--- src/rtl/dtc_vote_accum.sv ---
// Majority-vote accumulator: counts classifier results over a window, then scans for the winning class.
// Optional early window end via input flush when DTC_VOTE_FLUSH_EN is defined.
module dtc_vote_accum #(
    parameter int WINDOW = 16
) (
    input  logic       clk,
    input  logic       rst,
    input  logic       in_valid,
    input  logic [2:0] in_class,
    output logic       in_ready,
    output logic       out_valid,
    input  logic       out_ready,
`ifdef DTC_VOTE_FLUSH_EN
    input  logic       flush,
`endif
    output logic [2:0] outp,
    output logic [7:0] out_votes
);

    localparam logic [7:0] WIN = 8'(WINDOW);

    typedef enum logic [1:0] {ACCUM, DECIDE, PRESENT} state_t;

    state_t     state, state_nx;
    logic [7:0] cnt [8];
    logic [7:0] n;
    logic [2:0] idx;
    logic [2:0] best_class;
    logic [7:0] best_count;
    logic       accept;
    logic [7:0] n_after;
    logic       end_window;

    assign accept  = in_valid && (state == ACCUM);
    assign n_after = n + {7'd0, accept};

    // A flushed window still counts a coincident sample, but an empty window never ends.
`ifdef DTC_VOTE_FLUSH_EN
    assign end_window = (n_after == WIN) || (flush && (n_after != 8'd0));
`else
    assign end_window = (n_after == WIN);
`endif

    always_ff @(posedge clk) begin
        if (rst) state <= ACCUM;
        else     state <= state_nx;
    end

    always_comb begin
        state_nx = state;
        case (state)
            ACCUM:   if (end_window) state_nx = DECIDE;
            DECIDE:  if (idx == 3'd7) state_nx = PRESENT;
            PRESENT: if (out_ready) state_nx = ACCUM;
            default: state_nx = ACCUM;
        endcase
    end

    // Strict greater-than during the scan keeps ties on the lowest class index.
    always_ff @(posedge clk) begin
        if (rst) begin
            for (int i = 0; i < 8; i++) cnt[i] <= 8'd0;
            n          <= 8'd0;
            idx        <= 3'd0;
            best_class <= 3'd0;
            best_count <= 8'd0;
        end else begin
            case (state)
                ACCUM: begin
                    if (accept) cnt[in_class] <= cnt[in_class] + 8'd1;
                    n <= n_after;
                end
                DECIDE: begin
                    if (cnt[idx] > best_count) begin
                        best_class <= idx;
                        best_count <= cnt[idx];
                    end
                    idx <= idx + 3'd1;
                end
                PRESENT: begin
                    if (out_ready) begin
                        for (int i = 0; i < 8; i++) cnt[i] <= 8'd0;
                        n          <= 8'd0;
                        idx        <= 3'd0;
                        best_class <= 3'd0;
                        best_count <= 8'd0;
                    end
                end
                default: ;
            endcase
        end
    end

    assign in_ready  = rst || (state == ACCUM);
    assign out_valid = !rst && (state == PRESENT);
    assign outp      = rst ? 3'd0 : best_class;
    assign out_votes = rst ? 8'd0 : best_count;

endmodule

--- config.mk ---
export PLATFORM = ihp-sg13g2
export DESIGN_NAME = dtc_vote_accum
export DESIGN_NICKNAME = d
export VERILOG_FILES = /design/src/rtl/dtc_vote_accum.sv
export SDC_FILE = /design/constraint.sdc
export NUM_CORES = 1
export LEC_CHECK = 0
export ABC_AREA = 0
export BUFFER_PORTS_ARGS = -buffer_cell sg13g2_buf_4
export CORE_MARGIN = 17
export CORE_UTILIZATION = 40
export DETAILED_ROUTE_END_ITERATION = 7
export HOLD_SLACK_MARGIN = 0.12
export PLACE_DENSITY_LB_ADDON = 0.2
export REMOVE_ABC_BUFFERS = 1
export SLEW_MARGIN = 15
export SYNTH_ARGS = -nofsm -noshare
export SYNTH_HDL_FRONTEND = slang
export SYNTH_SLANG_ARGS = --single-unit
--- constraint.sdc ---
create_clock -name clk -period 2.1 [get_ports clk]
set_input_delay 0.105 -clock clk [delete_from_list [all_inputs] [get_ports clk]]
set_output_delay 0.105 -clock clk [all_outputs]
set_load 0.02 [all_outputs]
==> results.tsv <==
metric	value	unit
status	complete, but fails checks	
violations	fanout limit	
power_density	352	mW/mm^2
grt_pass1_vias	4745	
num_io_pins	20	
dieArea	0.0386	mm^2
final_cell_mix	dfrbpq_1 (91), tiehi (91), o21ai_1 (57)	
firstDrtPassIters	4	
cts-root-buf	buf_8	
grt_overflow_total	0	
rows	42	
synth.avg_cell_area	18.0	um^2
layout.nets	732	
required	2.28	ns
vias	4599	
startpoint_type	flop	
synth-seq-area-share	42.3	%
peakVddDrop	3.53	mV
use_metal4	0.218	%
cap_violations	0	
insertion_delay	0.30	ns
grt_pass1_wl	31.0	mm
routed_wl	19.5	mm
finalMaxSlewViolations	0	
p_total	4210	uW
die_h	196	um
hold_class	primary input to flop	
cts_buffers	17	
placed_cells	702	
holdCritStartpoint	in_class[1]	
drcViolationCount	0	
hold_viol_final	0	
p_sw	636	uW
crit_path_end_kind	flop	
instances_no_fill	728	
start_util	41.1	%
clkTransAtPathRegs	0.03	ns
grt_usage	6.97	%
tns	0	ns
drive_above_1_share	7.42	%
rsz0062_at_grt	no	
use_metal3	11.0	%
ant_nets	0	
wl_per_cell	26.7	um
report.final.setup_viol	0	
tightest_slew	0.389	ns
final_util	46.6	%
grt_max_degree	17	
critPathMaxFanout	8	
seqPwrFrac	56.3	%
max_slew_margin	84.5	%
multiInputGateArea	0.00519	mm^2
dp_hpwl	15.1	mm
p_int	3570	uW
grt_use_metal2	17.4	%
ys_types	37	
placeableCoreArea	0.0257	mm^2
syn_inst	586	
combinationalPowerShare	3.8	%
fin_worst_skew	0.00347	ns
cts_max_level	4	
cts.path.max_buffers	2	
worst-setup-path-type	flop to flop	
post-route-min-period	1.96	ns
p_clk_share	39.9	%
top_usage_layer	Metal2	
num-fill-cells	1497	
gp_congestion	0.438	
crit_arrival	2.13	ns
ys_ff_latch	91	
synth_area	0.0105	mm^2
finalCritPeriodShare	93.1	%
ys_warn_count	1	
die_w	196	um
vias_per_cell	6.32	
final_area	0.0120	mm^2
ff_latch_area	0.00446	mm^2
p_sw_share	15.1	%
n_antenna_cell	0	
post-cts-setup-buffer-count	0	
cts.sinks	91	
nWellTaps	0	
antenna_found_initial	0	
max_freq	511	MHz
cts_tree	done	
syn2layout_area_growth	13.5	%
cellLeakagePower	0.925	uW
io_buffers	19	
dpl_cell_area	0.0111	mm^2
drt-initial-drc-count	244	
drv_fanout	1	
## cell families (layout without fill, tap and decap cells)
family / after synthesis / count (layout) / synth area share [%]
buffers and inverters: 63 / 115 / 8.38
muxes: 61 / 61 / 15.3
DFF: 91 / 91 / 42.3
AOI/OAI and AO/OA: 106 / 106 / 10.6
other: 1 / 91 / 0.0688
xor gates and xnor gates: 11 / 11 / 1.51
and+or+nand+nor: 253 / 253 / 21.9
## power groups by stage
stage | clock network [uW] | registers (uW) | logic, uW
3_3_place_gp | 0 | 2390 | 152
6_report | 1680 | 2370 | 159
4_1_cts | 1710 | 2370 | 157
3_5_place_dp | 0 | 2390 | 153
5_1_grt | 1770 | 2370 | 178
2_1_floorplan | 0 | 2390 | 91.1
## metal layers
layer / part of all wire, % / routed length, um
Metal4: 4.4 / 857
Metal2: 52 / 10100
Metal3: 44 / 8490
Metal5: 0 / 0
## final timing paths
| check | to | slack [ns] | depth (start not counted) |
|---|---|---|---|
| worst max-delay path | best_count[0]$_SDFFE_PP0P_ | 0.14 | 9 |
| worst min-delay path | cnt[3][2]$_SDFFCE_PN0P_ | 0.20 | 5 |
| worst max register to register | best_count[0]$_SDFFE_PP0P_ | 0.14 | 9 |
| worst min register to register | best_count[5]$_SDFFE_PP0P_ | 0.29 | 2 |
## cells in the mapped netlist (all sizes together)
cell type	n	area, um^2
mux2	36	659
a21o	9	114
a221oi	20	290
xnor2	5	72.6
tiehi	1	7.26
or2	6	56.2
mux4	25	953
a21oi	14	127
nand2	47	341
nand4	3	32.7
nor2	24	178
inv	13	70.8
buf	50	813
nand2b	12	114
and2	55	499
o21ai	57	517
or4	1	14.5
and3	8	102
nand3	56	508
nor3	7	63.5
nand3b	2	25.4
nor4	3	43.5
nor2b	17	158
dfrbpq	91	4460
and4	12	174
a22oi	6	65.1
xor2	6	87.1
## worst max-delay path, stage by stage, from the launching register on
cell      delay, ns
dfrbpq_1       0.28
buf_4          0.22
mux4_1         0.25
mux2_1         0.15
nand2b_1       0.14
and4_1         0.19
a221oi_1       0.23
nand2b_2       0.16
buf_2          0.14
o21ai_1        0.08
## final cells by class
| cell class | instances | area share, % |
|---|---|---|
| Clock buffer | 17 | 6.26 |
| Clock inverter | 5 | 0.227 |
| Inverter | 13 | 0.591 |
| Multi-Input combinational cell | 431 | 43.4 |
| Sequential cell | 91 | 37.2 |
| Tie cell | 91 | 5.52 |
| Timing Repair Buffer | 80 | 6.75 |
## per-stage QoR
stage / setup WS (ns) / hold WS [ns]
4_1_cts: 0.0756 / 0.187
2_1_floorplan: -0.333 / 0.158
5_1_grt: 0.0258 / 0.224
3_5_place_dp: 0.0828 / 0.287
6_report: 0.144 / 0.196
3_3_place_gp: 0.174 / 0.291
## what timing repair did
item,4_1_cts,5_1_grt
hold buffers,4,0
endpoints found under the setup margin,0,8
resized for setup,0,2
endpoints found under the hold margin,6,0
## registers in the layout (all words and copies together) (netlist names), named ones only
register,flops
cnt,64
best_class,3
idx,3
n,8
state,2
best_count,8
Note: power is estimated with default switching activity, not from simulation.
